### config.mk
export PLATFORM = ihp-sg13g2
export DESIGN_NAME = unpack
export DESIGN_NICKNAME = d
export VERILOG_FILES = /design/src/rtl/unpack.sv
export SDC_FILE = /design/constraint.sdc
export NUM_CORES = 1
export LEC_CHECK = 0
export BUFFER_PORTS_ARGS = -buffer_cell sg13g2_buf_2
export CAP_MARGIN = 10
export CELL_PAD_IN_SITES_DETAIL_PLACEMENT = 1
export CELL_PAD_IN_SITES_GLOBAL_PLACEMENT = 1
export CORE_MARGIN = 25
export CORE_UTILIZATION = 47
export CTS_BUF_LIST = sg13g2_buf_8
export DETAILED_ROUTE_END_ITERATION = 16
export GPL_TIMING_DRIVEN = 0
export PLACE_DENSITY_LB_ADDON = 0.1
export REMOVE_ABC_BUFFERS = 1
export SLEW_MARGIN = 20
export SYNTH_ARGS = -nofsm -noshare
export SYNTH_HDL_FRONTEND = slang
export SYNTH_SLANG_ARGS = --single-unit
### constraint.sdc
create_clock -name clk -period 2.3 [get_ports clk]
set_clock_uncertainty 0.1 [all_clocks]
set_input_delay 0.46 -clock clk [delete_from_list [all_inputs] [get_ports clk]]
set_output_delay 0.46 -clock clk [all_outputs]
set_load 0.005 [all_outputs]
### src/rtl/unpack.sv
// Width-splitting stream stage: one W*D-bit input word leaves as up to D W-bit words,
// least-significant slice first. Define UNPACK_LAST_EN to add the m_last port.
module unpack #(
  parameter  int W  = 8,
  parameter  int D  = 2,
  localparam int IW = $clog2(D)
) (
  input  logic           clk,
  input  logic           rst,
  input  logic           s_stb,
  input  logic [W*D-1:0] s_dat,
  input  logic [IW-1:0]  s_len,
  output logic           s_rdy,
  input  logic           m_rdy,
  output logic           m_stb,
  output logic [W-1:0]   m_dat
`ifdef UNPACK_LAST_EN
  ,
  output logic           m_last
`endif
);

  localparam logic [IW-1:0] LAST_SLICE = IW'(D - 1);

  logic [D-1:0][W-1:0] data_buf;
  logic [IW-1:0]       idx;
  logic [IW-1:0]       end_idx;
  logic                busy;
  logic                at_end;
  logic                accept;

  assign at_end = (idx == end_idx);

  // A new word may load in the same cycle the final slice of the old one leaves,
  // which keeps m_stb high across word boundaries.
  assign s_rdy  = ~busy | (m_rdy & at_end);
  assign accept = s_stb & s_rdy;

  assign m_stb  = busy;
  assign m_dat  = data_buf[idx];
`ifdef UNPACK_LAST_EN
  assign m_last = busy & at_end;
`endif

  always_ff @(posedge clk or negedge rst) begin
    if (!rst) begin
      busy    <= 1'b0;
      idx     <= '0;
      end_idx <= '0;
    end else if (accept) begin
      busy    <= 1'b1;
      idx     <= '0;
      end_idx <= (s_len >= LAST_SLICE) ? LAST_SLICE : s_len;
    end else if (busy && m_rdy) begin
      if (at_end) begin
        busy <= 1'b0;
        idx  <= '0;
      end else begin
        idx  <= idx + 1'b1;
      end
    end
  end

  // NOTE: the data buffer is deliberately left out of reset; m_stb gates its
  // contents, so resetting it would only add reset fan-out to a wide register.
  always_ff @(posedge clk) begin
    if (accept) data_buf <= s_dat;
  end

endmodule
Word-level counts from Yosys, hierarchy flattened
Cells that the tools add are included.
{"block": "op_classes", "add_sub_neg": 1, "magnitude_cmp": 2, "eq_ne": 1, "muxes": 9, "n_bitwise": 4, "reduce_logical": 4}
{"cell": "8-bit 2-to-1 mux", "n": 2}
{"cell": "1-bit 2-to-1 mux", "n": 7}
{"cell": "2-bit nonzero test", "n": 2}
{"cell": "1-bit AND", "n": 2}
{"cell": "1-bit by 2-bit less-than comparator with 1-bit output (second input constant)", "n": 1}
{"cell": "2-bit AND reduction", "n": 1}
{"cell": "1-bit adder (second input constant)", "n": 1}
{"cell": "1-bit equality test", "n": 1}
{"cell": "1-bit >= comparator (second input constant)", "n": 1}
{"cell": "1-bit logical AND", "n": 1}
{"cell": "1-bit inverter", "n": 1}
{"cell": "1-bit OR", "n": 1}
{"block": "totals", "register_bits": 19, "input_bits": 21, "output_inout_bits": 10, "wordCells": 26}

Logic depth before layout (Yosys ltp)
Gate-level depths: netlist (run 1).
{"block": "depth", "ltp_word": 6, "ltp_mapped": 5, "ltp_nobuf": 3}

Least setup slack after synthesis (run 1)
OpenSTA, ideal clock, no wires.
{"block": "synth_path", "kind": "flip-flop to output port", "startpoint": "register end_idx", "endpoint": "output s_rdy", "t_arrival_ps": 719, "required_ps": 1740, "path_slack_ps": 1021, "path_stages_with_launch": 5, "path_buffers": 1, "path_cell_list": "dfrbpq_1 xnor2_1 buf_8 nand2_2 nand2_1"}
{"block": "synth_via", "elab_chain_cells": 3}
{"item": "start: declaration", "line": "27", "text": "logic [IW-1:0] end_idx;"}
{"item": "start signal: assignment", "line": "53", "text": "end_idx <= (s_len >= LAST_SLICE) ? LAST_SLICE : s_len;"}
{"item": "1-bit equality test", "line": "32", "text": "assign at_end = (idx == end_idx);"}
{"item": "1-bit AND", "line": "36", "text": "assign s_rdy = ~busy | (m_rdy & at_end);"}
{"item": "1-bit OR", "line": "36"}
{"item": "end: declaration", "line": "13", "text": "output logic s_rdy,"}
No other way between the ends.

Worst setup path in the final report (run 1)
{"block": "layout_path", "startpoint": "register idx", "endpoint": "output s_rdy"}
{"block": "layout_via", "elab_chain_cells": 3}
{"item": "start: declaration", "line": "26", "text": "logic [IW-1:0] idx;"}
{"item": "start signal: assignment", "line": "59", "text": "idx <= idx + 1'b1;"}
{"item": "1-bit equality test", "line": "32"}
{"item": "1-bit AND", "line": "36"}
{"item": "1-bit OR", "line": "36"}
No other way between the ends.

==> results.yml, run 1 <==
drt:
  drt-total-wl_um: 6476
  antenna_left: 0
  drc: 0
  drtIter0Drc: 111
  wl_per_cell_um: 28.40
  viasPerCell: 6.404
  num_vias: 1460
  first_pass_iters: 4
status:
  outcome: "finished, final reports clean"
synth:
  postSynthCellCount: 166
  synthXorXnorAreaFrac_pct: 0.5985
  synth_top_area_share_pct: 38.38
  ys_seq_area_share_pct: 38.38
  synth_compound_area_share_pct: 9.701
  synthesis.area_sq_um: 2426
  synth-simple-area-share_pct: 37.03
  syn-mean-instance-area_sq_um: 14.61
  synth-seq-cells: 19
  yosysWarnings: 1
  synth_area_leaders: "dfrbpq_1, nand4_1, nand2_1, a22oi_1, mux2_1"
  synth_cell_types: 20
  synthTopCellsByCount: "nand2_1, nand4_1, dfrbpq_1"
  synth_area_leader_cell: "dfrbpq_1"
  synthFlopType: "dfrbpq_1"
  synth_comb_area_leader: "simple AND/OR/NAND/NOR gates"
  yosysMostFrequentCell: "nand2_1"
  synthMuxAreaShare_pct: 5.985
critical_path:
  crit_chain: "buf_1 -> xnor2_1 -> buf_1 -> buf_1 -> nand2_2 -> nand2_1 -> buf_2"
  r2r_cells: 8
  critPathArrivalTime_ns: 1.27
  slowest_delay_ns: 0.23
  worstSetupPathType: "reg2out"
  critical_path.startpoint_type: "register"
  crit_path_end_kind: "output port"
  cp_common_cell: "buf_1"
  r2r_end: "data_buf[1]"
  critPathLaunch: "idx"
  r2r_setup_slack_ns: 0.66
  r2r_start: "m_stb"
  worst_path_max_delay_cell: "buf_1"
  cp_max_fo: 8
  cp.required_ns: 1.74
sta:
  tightest_slew_ns: 0.3474
  hold_viol_final: 0
  finalWorstSetupSlack_ns: 0.4650
  drv_fanout: 0
  setup_viol: 0
  min_period_over_period_pct: 79.78
  slew_headroom_pct: 86.15
  fmax_ghz: 0.5450
  rsz0062_at_grt: "no"
  slew_violations: 0
  layout_min_cycle_time_ns: 1.835
  hold_slack_ns: 0.2648
finish:
  instances_no_fill: 228
  insertedDiodeCount: 0
  final.fill_count: 359
  areaGrowthSynthToFinish_pct: 20.79
  drive_above_1_share_pct: 16.23
  layout.nets: 250
min_path:
  whs_endpoint: "data_buf[12]"
  hp-class: "reg2reg"
  hold_start: "data_buf[12]"
  hold_depth: 2
placement:
  dpl_worst_slack_ns: 0.4078
  place_congestion: 0.4637
  dp.cells: 222
  place.port_buffers: 30
  post-dp-hpwl_um: 5156
clocking:
  cts_tree: "done"
  clk_pin_slew_ns: 0.03
  htreeDepth: 2
  cts.sinks: 19
  postCtsHoldBufs: 0
  cts_resized: 0
  cts_buffers: 5
  clock_path_buffers: 2
  cts_root_buf: "buf_8"
  cts_setup_buffers: 0
  clk_latency_ns: 0.14
power_and_ir_drop:
  p_sw_w: 0.0004955
  p_int_w: 0.001084
  p_total_w: 0.001580
  power.density_nw_per_um2: 539.1
  max-vdd-ir-drop_uv: 6127
  p_leak_nw: 106.6
  comb_power_share_pct: 41.9
  pwr-share-clk_pct: 15.9
  swShare_pct: 31.37
  seqPwrFrac_pct: 42.2
floorplanning:
  start_util_pct: 50.19
  core.rowCount: 18
  die_height_um: 121.8
  nWellTaps: 0
  ioPinCount: 31
  die_w_um: 121.8
  core-area_sq_um: 4834
  dieArea_sq_um: 14850
global_routing:
  globalRouteOverflowTotal: 0
  grtUsageTotal_pct: 6.226
  antenna_found_initial: 0
  grt_pass1_wl_um: 9856
  grt_pass1_vias: 1482
  grt_max_degree: 9
run:
  cap_violations: 0
cell usage in the layout, fill, tap and decap left out, types with 3 or more instances in the layout:
master / synthesis / final
a22oi_1: 16 / 16
buf_1: 7 / 26
buf_2: 1 / 30
buf_8: 3 / 5
dfrbpq_1: 19 / 19
mux2_1: 8 / 8
nand2_1: 34 / 34
nand3_1: 3 / 3
nand4_1: 32 / 32
nor2b_1: 11 / 11
o21ai_1: 4 / 4
or2_1: 16 / 16
tiehi: 1 / 16
per-layer routing:
layer	GRT usage (%)	wire (um)	vias to the layer above	share of wire, %
Metal5	0	0	-	0
Metal1	-	-	726	-
Metal4	0	343	0	5.3
Metal3	8.879	2588	64	40
Metal2	17.01	3545	670	55
final cells by class:
type                       instances  area [sq um]  share of cell area [%]
clock inverter                     1         5.443                  0.1858
timing repair buffer              56         460.9                   15.73
sequential                        19         930.8                   31.76
clock buffer                       5         117.9                   4.025
tie                               16         116.1                   3.963
inverter                           1         5.443                  0.1858
multi-input combinational        130          1294                   44.15
power by group through the flow:
stage / Clock, W / Combinational [W] / Sequential (W)
5_1_grt: 0.000267 / 0.000731 / 0.000678
3_3_place_gp: 0 / 0.000527 / 0.000707
2_1_floorplan: 0 / 0.000389 / 0.000677
4_1_cts: 0.000255 / 0.000669 / 0.000665
6_report: 0.000252 / 0.000662 / 0.000666
3_5_place_dp: 0 / 0.000664 / 0.000668
critical path: cells and delay by family (launching register included):
kind	cells	cell delay [ns]
DFF	1	0.18
and+or+nand+nor	2	0.14
buffers and inverters	4	0.66
xor gates and xnor gates	1	0.15
worst max-delay path by stage:
stage,end,slack (ns)
2_1_floorplan,s_rdy,0.54
3_3_place_gp,s_rdy,-0.04
3_5_place_dp,data_buf[1],0.41
4_1_cts,s_rdy,0.47
5_1_grt,s_rdy,0.39
6_report,s_rdy,0.47
flip-flops by register name, indices dropped and copies added, names as in the netlist:
signal,count
m_stb,1
data_buf,16
idx,1
end_idx,1
through the flow:
step | area, sq um | util, % | TNS, ns
floorplan | 2346 | - | 0
finish | 2930 | 60.62 | 0
detailed placement | 2807 | 58.07 | 0
CTS | 2930 | 60.62 | 0
global route | 2930 | 60.62 | 0
global placement | 2618 | 54.17 | -0.03668
cells by family after synthesis:
| kind of cell | count (synthesis) |
|---|---|
| AO/OA/AOI/OAI | 22 |
| XOR/XNOR | 1 |
| buffers and inverters | 16 |
| flip-flops | 19 |
| multiplexers | 8 |
| other | 1 |
| AND/OR/NAND/NOR | 99 |
(Power assumes the default switching activity.)
==> inputs of run 2 (changes only) <==
--- a/config.mk
+++ b/config.mk
@@ -5,12 +5,13 @@
 export SDC_FILE = /design/constraint.sdc
 export NUM_CORES = 1
 export LEC_CHECK = 0
+export ABC_AREA = 1
 export BUFFER_PORTS_ARGS = -buffer_cell sg13g2_buf_2
 export CAP_MARGIN = 10
 export CELL_PAD_IN_SITES_DETAIL_PLACEMENT = 1
 export CELL_PAD_IN_SITES_GLOBAL_PLACEMENT = 1
 export CORE_MARGIN = 25
-export CORE_UTILIZATION = 47
+export CORE_UTILIZATION = 38
 export CTS_BUF_LIST = sg13g2_buf_8
 export DETAILED_ROUTE_END_ITERATION = 16
 export GPL_TIMING_DRIVEN = 0
==> constraint.sdc (replaced) <==
create_clock -name clk -period 1.5 [get_ports clk]
set_clock_uncertainty 0.1 [all_clocks]
set_input_delay 0.3 -clock clk [delete_from_list [all_inputs] [get_ports clk]]
set_output_delay 0.3 -clock clk [all_outputs]
set_load 0.005 [all_outputs]
==> run 2 against run 1 <==
Net effect: worst hold slack got worse by 0.080 ns; cell count decreased by 34%; core utilization decreased by 9.8 points; area after synthesis shrank 28%.
==> results.yml, run 2 <==
synth:
  synth_cell_types: 14
  synthFlopType: "dfrbpq_1"
  ys_seq_area_share_pct: 53.44
  synthesis.area_sq_um: 1742
  synth-seq-cells: 19
  yosysWarnings: 1
  postSynthCellCount: 97
  synth_area_leaders: "dfrbpq_1, nand2_1, nand3_1, mux2_2, buf_8"
  synthTopCellsByCount: "nand2_1, dfrbpq_1, nand3_1"
  synth_area_leader_cell: "dfrbpq_1"
  syn-mean-instance-area_sq_um: 17.96
  yosysMostFrequentCell: "nand2_1"
  synth_top_area_share_pct: 53.44
clocking:
  clk_pin_slew_ns: 0.03
  cts_buffers: 5
  cts.sinks: 19
  cts_root_buf: "buf_8"
  htreeDepth: 2
  clk_latency_ns: 0.14
  cts_tree: "done"
  clock_path_buffers: 2
status:
  outcome: "finished, final reports clean"
sta:
  hold_viol_final: 0
  rsz0062_at_grt: "no"
  slew_headroom_pct: 93.02
  layout_min_cycle_time_ns: 1.416
  slew_violations: 0
  fmax_ghz: 0.7061
  setup_viol: 0
  setup_tns_ns: 0
  tightest_slew_ns: 0.1749
  drv_fanout: 0
  hold_slack_ns: 0.1846
  min_period_over_period_pct: 94.41
drt:
  wl_metal4_um: 0
  wl_per_cell_um: 23.39
  drt-total-wl_um: 3532
  dr_wl_metal3_um: 1538
  first_pass_iters: 3
  routed.top_layer: "Metal3"
  wl_metal2_um: 1994
  drc: 0
  viasPerCell: 4.709
  antenna_left: 0
  drtIter0Drc: 18
  num_vias: 711
placement:
  post-dp-hpwl_um: 2905
  place_congestion: 0.4897
  place.port_buffers: 30
floorplanning:
  die_w_um: 117.7
  ioPinCount: 31
  die_height_um: 117.7
  core-area_sq_um: 4318
  dieArea_sq_um: 13850
  core.rowCount: 17
  start_util_pct: 40.34
  nWellTaps: 0
finish:
  final_common_cell: "nand2_1"
  insertedDiodeCount: 0
  final_cell_mix: "nand2_1, buf_2, nand3_1, dfrbpq_1, tiehi"
  areaGrowthSynthToFinish_pct: 26.04
  layout.nets: 173
  drive_above_1_share_pct: 33.77
  largest_reg_flops: 16
  largest_register: "data_buf"
global_routing:
  globalRouteOverflowTotal: 0
  grtUsageTotal_pct: 3.771
  grt_max_degree: 9
  grt_pass1_wl_um: 5515
  antenna_found_initial: 0
  grt_pass1_vias: 854
critical_path:
  critPathArrivalTime_ns: 1.02
  slowest_delay_ns: 0.22
  path_delay_family: "buffers and inverters"
  cp_common_cell: "buf_2"
  worst_path_max_delay_cell: "dfrbpq_2"
  cp.required_ns: 1.10
  cp_max_fo: 8
  crit_chain: "buf_8 -> inv_4 -> nand2_2 -> nand3_1 -> nand2_2 -> buf_2 -> buf_2 -> buf_2"
  crit_path_end_kind: "output port"
  crit_buf_inv: 5
  critical_path.startpoint_type: "register"
  worstSetupPathType: "reg2out"
power_and_ir_drop:
  power.density_nw_per_um2: 953.5
  seqPwrFrac_pct: 52.1
  p_sw_w: 0.0004917
  p_leak_nw: 128.8
  swShare_pct: 23.49
  pwr-share-clk_pct: 18.2
  comb_power_share_pct: 29.7
  p_int_w: 0.001602
  max-vdd-ir-drop_uv: 9068
min_path:
  hp-class: "reg2reg"
run:
  cap_violations: 0
## run 2: changes by cell type after synthesis, moves of 3 or more
| cell | before | now |
|---|---|---|
| nor2b_1 | 11 | 0 |
| nand2_1 | 34 | 37 |
| nand3_1 | 3 | 18 |
| o21ai_1 | 4 | 1 |
| or2_1 | 16 | 0 |
| buf_4 | 4 | 1 |
| nand4_1 | 32 | 0 |
| a22oi_1 | 16 | 1 |
| buf_1 | 7 | 1 |
| mux2_2 | 0 | 8 |
| mux2_1 | 8 | 0 |
## run 2: power groups by stage
stage	sequential, W	clock (W)	combinational, W
6_report	0.00109	0.000380	0.000622
5_1_grt	0.00111	0.000415	0.000703
4_1_cts	0.00109	0.000391	0.000643
3_5_place_dp	0.00109	0	0.000619
3_3_place_gp	0.00112	0	0.000541
2_1_floorplan	0.00109	0	0.000336
## run 2: final timing paths
| check | startpoint | cells after the start | endpoint | slack, ns |
|---|---|---|---|---|
| hold reg to reg | data_buf[0] | 2 | data_buf[0] | 0.18 |
| setup reg to reg | idx | 9 | data_buf[10] | 0.18 |
| hold / removal | data_buf[0] | 2 | data_buf[0] | 0.18 |
| max in group asynchronous | rst | 1 | end_idx | 1.03 |
| setup / recovery | idx | 8 | s_rdy | 0.08 |
| min in group asynchronous | rst | 1 | idx | 0.25 |
## run 2: worst register-to-register path: cells and delay by family (launching register included)
kind / cells / stage delay (ns)
buf+inv: 3 / 0.50
simple gates: 6 / 0.39
flops: 1 / 0.22
## run 2: timing repair
item                                    CTS  global route
gates resized for setup                   5             1
hold buffers                              0             0
endpoints found under the setup margin   11             1
setup buffers                             0             0
## run 2: kinds of logic after synthesis
group	after synthesis	share of synthesized area (%)
flip-flops	19	53.44
AO/OA/AOI/OAI	2	1.144
AND/OR/NAND/NOR	58	26.67
other	1	0.4167
buffers and inverters	9	9.167
multiplexers	8	9.167
## run 2: layout make-up
| type | instances | area (sq um) |
|---|---|---|
| Clock inverter | 1 | 5.443 |
| Multi-Input combinational cell | 68 | 644.1 |
| Timing Repair Buffer | 39 | 357.4 |
| Inverter | 3 | 21.77 |
| Tie cell | 16 | 116.1 |
| Sequential cell | 19 | 932.6 |
| Clock buffer | 5 | 117.9 |
| Fill cell | 312 | 2123 |
## run 2: per-layer routing
layer,vias up,global-route usage [%]
Metal3,0,6.040
Metal1,425,-
Metal2,286,9.433
Metal4,0,0
Metal5,-,0
## run 2: stage by stage
stage | setup WS (ns) | std cells | utilization [%] | cell area [sq um] | power, W
after floorplan | 0.3767 | 106 | - | 1713 | 0.001425
after CTS | 0.02849 | 151 | 50.80 | 2194 | 0.002128
after detailed placement | -0.1017 | 145 | 47.48 | 2050 | 0.001712
final | 0.08380 | 151 | 50.84 | 2195 | 0.002093
after global placement | 0.05299 | 136 | 45.97 | 1985 | 0.001658
after global routing | 0.01231 | 151 | 50.84 | 2195 | 0.002229
==> inputs of run 3 (changes only) <==
--- a/config.mk
+++ b/config.mk
@@ -15,6 +15,7 @@
 export CTS_BUF_LIST = sg13g2_buf_8
 export DETAILED_ROUTE_END_ITERATION = 16
 export GPL_TIMING_DRIVEN = 0
+export MAX_ROUTING_LAYER = Metal4
 export PLACE_DENSITY_LB_ADDON = 0.1
 export REMOVE_ABC_BUFFERS = 1
 export SLEW_MARGIN = 20
==> run 3 against run 2 <==
Net effect: first-iteration DRC count did not move; die area did not move; worst hold slack barely moved; sequential share of layout area did not move; cell count did not move; critical path type unchanged.
==> results.yml, run 3 (synthesized netlist as in run 2, its figures left out) <==
clocking:
  cts.sinks: 19
  cts_root_buf: "buf_8"
  cts_tree: "done"
  cts_setup_buffers: 0
  clk_latency_ns: 0.14
  clk_pin_slew_ns: 0.03
  clock_path_buffers: 2
  postCtsHoldBufs: 0
  cts_buffers: 5
  htreeDepth: 2
sta:
  layout_min_cycle_time_ns: 1.417
  tightest_slew_ns: 0.1758
  slew_violations: 0
  finalWorstSetupSlack_ns: 0.08265
  slew_headroom_pct: 92.99
  rsz0062_at_grt: "no"
  fmax_ghz: 0.7055
  setup_tns_ns: 0
  hold_viol_final: 0
  setup_viol: 0
  min_period_over_period_pct: 94.49
  drv_fanout: 0
finish:
  insertedDiodeCount: 0
  layout.nets: 173
  areaGrowthSynthToFinish_pct: 26.04
  final_common_cell: "nand2_1"
  fin_util_pct: 50.84
  fin_area_sq_um: 2195
  drive_above_1_share_pct: 33.77
  final_cell_mix: "nand2_1, buf_2, nand3_1, dfrbpq_1, tiehi"
  largest_reg_flops: 16
  largest_register: "data_buf"
  final.fill_count: 312
floorplanning:
  ioPinCount: 31
  core-area_sq_um: 4318
  core.rowCount: 17
  nWellTaps: 0
  dieArea_sq_um: 13850
  die_height_um: 117.7
  die_w_um: 117.7
  start_util_pct: 40.34
placement:
  dpl_worst_slack_ns: -0.1017
  place.port_buffers: 30
  place_congestion: 0.6052
  placed_cell_area_sq_um: 2050
  post-dp-hpwl_um: 2905
critical_path:
  worst_path_max_delay_cell: "dfrbpq_2"
  r2r_end: "data_buf[10]"
  crit_path_end_kind: "output port"
  critPathLaunch: "idx"
  critical_path.startpoint_type: "register"
  cp_common_cell: "buf_2"
  r2r_cells: 9
  crit_chain: "buf_8 -> inv_4 -> nand2_2 -> nand3_1 -> nand2_2 -> buf_2 -> buf_2 -> buf_2"
  critPathArrivalTime_ns: 1.02
  r2r_setup_slack_ns: 0.18
  crit_buf_inv: 5
  worstSetupPathType: "reg2out"
  path_depth: 8
  slowest_delay_ns: 0.22
  path_delay_family: "buffers and inverters"
  r2r_start: "idx"
  critPathCapture: "s_rdy"
  cp_max_fo: 8
  cp.required_ns: 1.10
global_routing:
  grt_max_degree: 9
  use_metal2_pct: 9.433
  globalRouteOverflowTotal: 0
  busiest_layer: "Metal2"
  metal4_usage_pct: 0
  grt_pass1_wl_um: 5515
  grtUsageTotal_pct: 5.239
  grt_use_metal3_pct: 6.040
  antenna_found_initial: 0
  grt_pass1_vias: 861
drt:
  num_vias: 714
  viasPerCell: 4.728
  first_pass_iters: 3
  drtIter0Drc: 18
  wl_metal2_um: 1995
  dr_wl_metal3_um: 1548
  wl_metal4_um: 0
  antenna_left: 0
  wl_per_cell_um: 23.46
  drt-total-wl_um: 3543
  drc: 0
power_and_ir_drop:
  p_leak_nw: 128.8
  power.density_nw_per_um2: 953.8
  p_total_w: 0.002094
  max-vdd-ir-drop_uv: 9072
status:
  outcome: "finished, final reports clean"
min_path:
  hp-class: "reg2reg"
run:
  cap_violations: 0
[run 3: area by class of cell]
| cell class | count | area, sq um | area share, % |
|---|---|---|---|
| clock buffer | 5 | 117.9 | 5.372 |
| tie | 16 | 116.1 | 5.289 |
| sequential | 19 | 932.6 | 42.48 |
| inverter | 3 | 21.77 | 0.9917 |
| timing repair buffer | 39 | 357.4 | 16.28 |
| multi-input combinational | 68 | 644.1 | 29.34 |
| clock inverter | 1 | 5.443 | 0.2479 |
[run 3: through the flow]
step,std cells,hold slack (ns)
global route,151,0.2069
CTS,151,0.1862
global placement,136,0.1764
floorplan,106,0.1652
finish,151,0.1847
detailed placement,145,0.1780
[run 3: worst min-delay path, stage by stage (launching register included)]
cell      delay, ns
dfrbpq_1       0.17
nand2_1        0.04
nand2_1        0.04
[run 3: repair_timing]
item,4_1_cts,5_1_grt
resized for setup,5,1
gates cloned,0,0
endpoints found under the setup margin,11,1
pin swaps,0,0
[run 3: how the worst min path moves through the flow]
stage,from,to,depth (start not counted)
final,data_buf[0],data_buf[0],2
after global routing,data_buf[12],data_buf[12],2
after CTS,data_buf[3],data_buf[3],2
after detailed placement,data_buf[3],data_buf[3],2
after global placement,data_buf[0],data_buf[0],2
after floorplan,data_buf[0],data_buf[0],2
[run 3: report_power, final]
part           internal, W  switching (W)
combinational     0.000347       0.000276
sequential         0.00101      0.0000826
clock             0.000247       0.000134
total              0.00160       0.000492
[run 3: layer usage]
metal | part of all wire, % | vias to the layer above
Metal2 | 56 | 289
Metal5 | 0 | -
Metal4 | 0 | 0
Metal1 | - | 425
Metal3 | 44 | 0
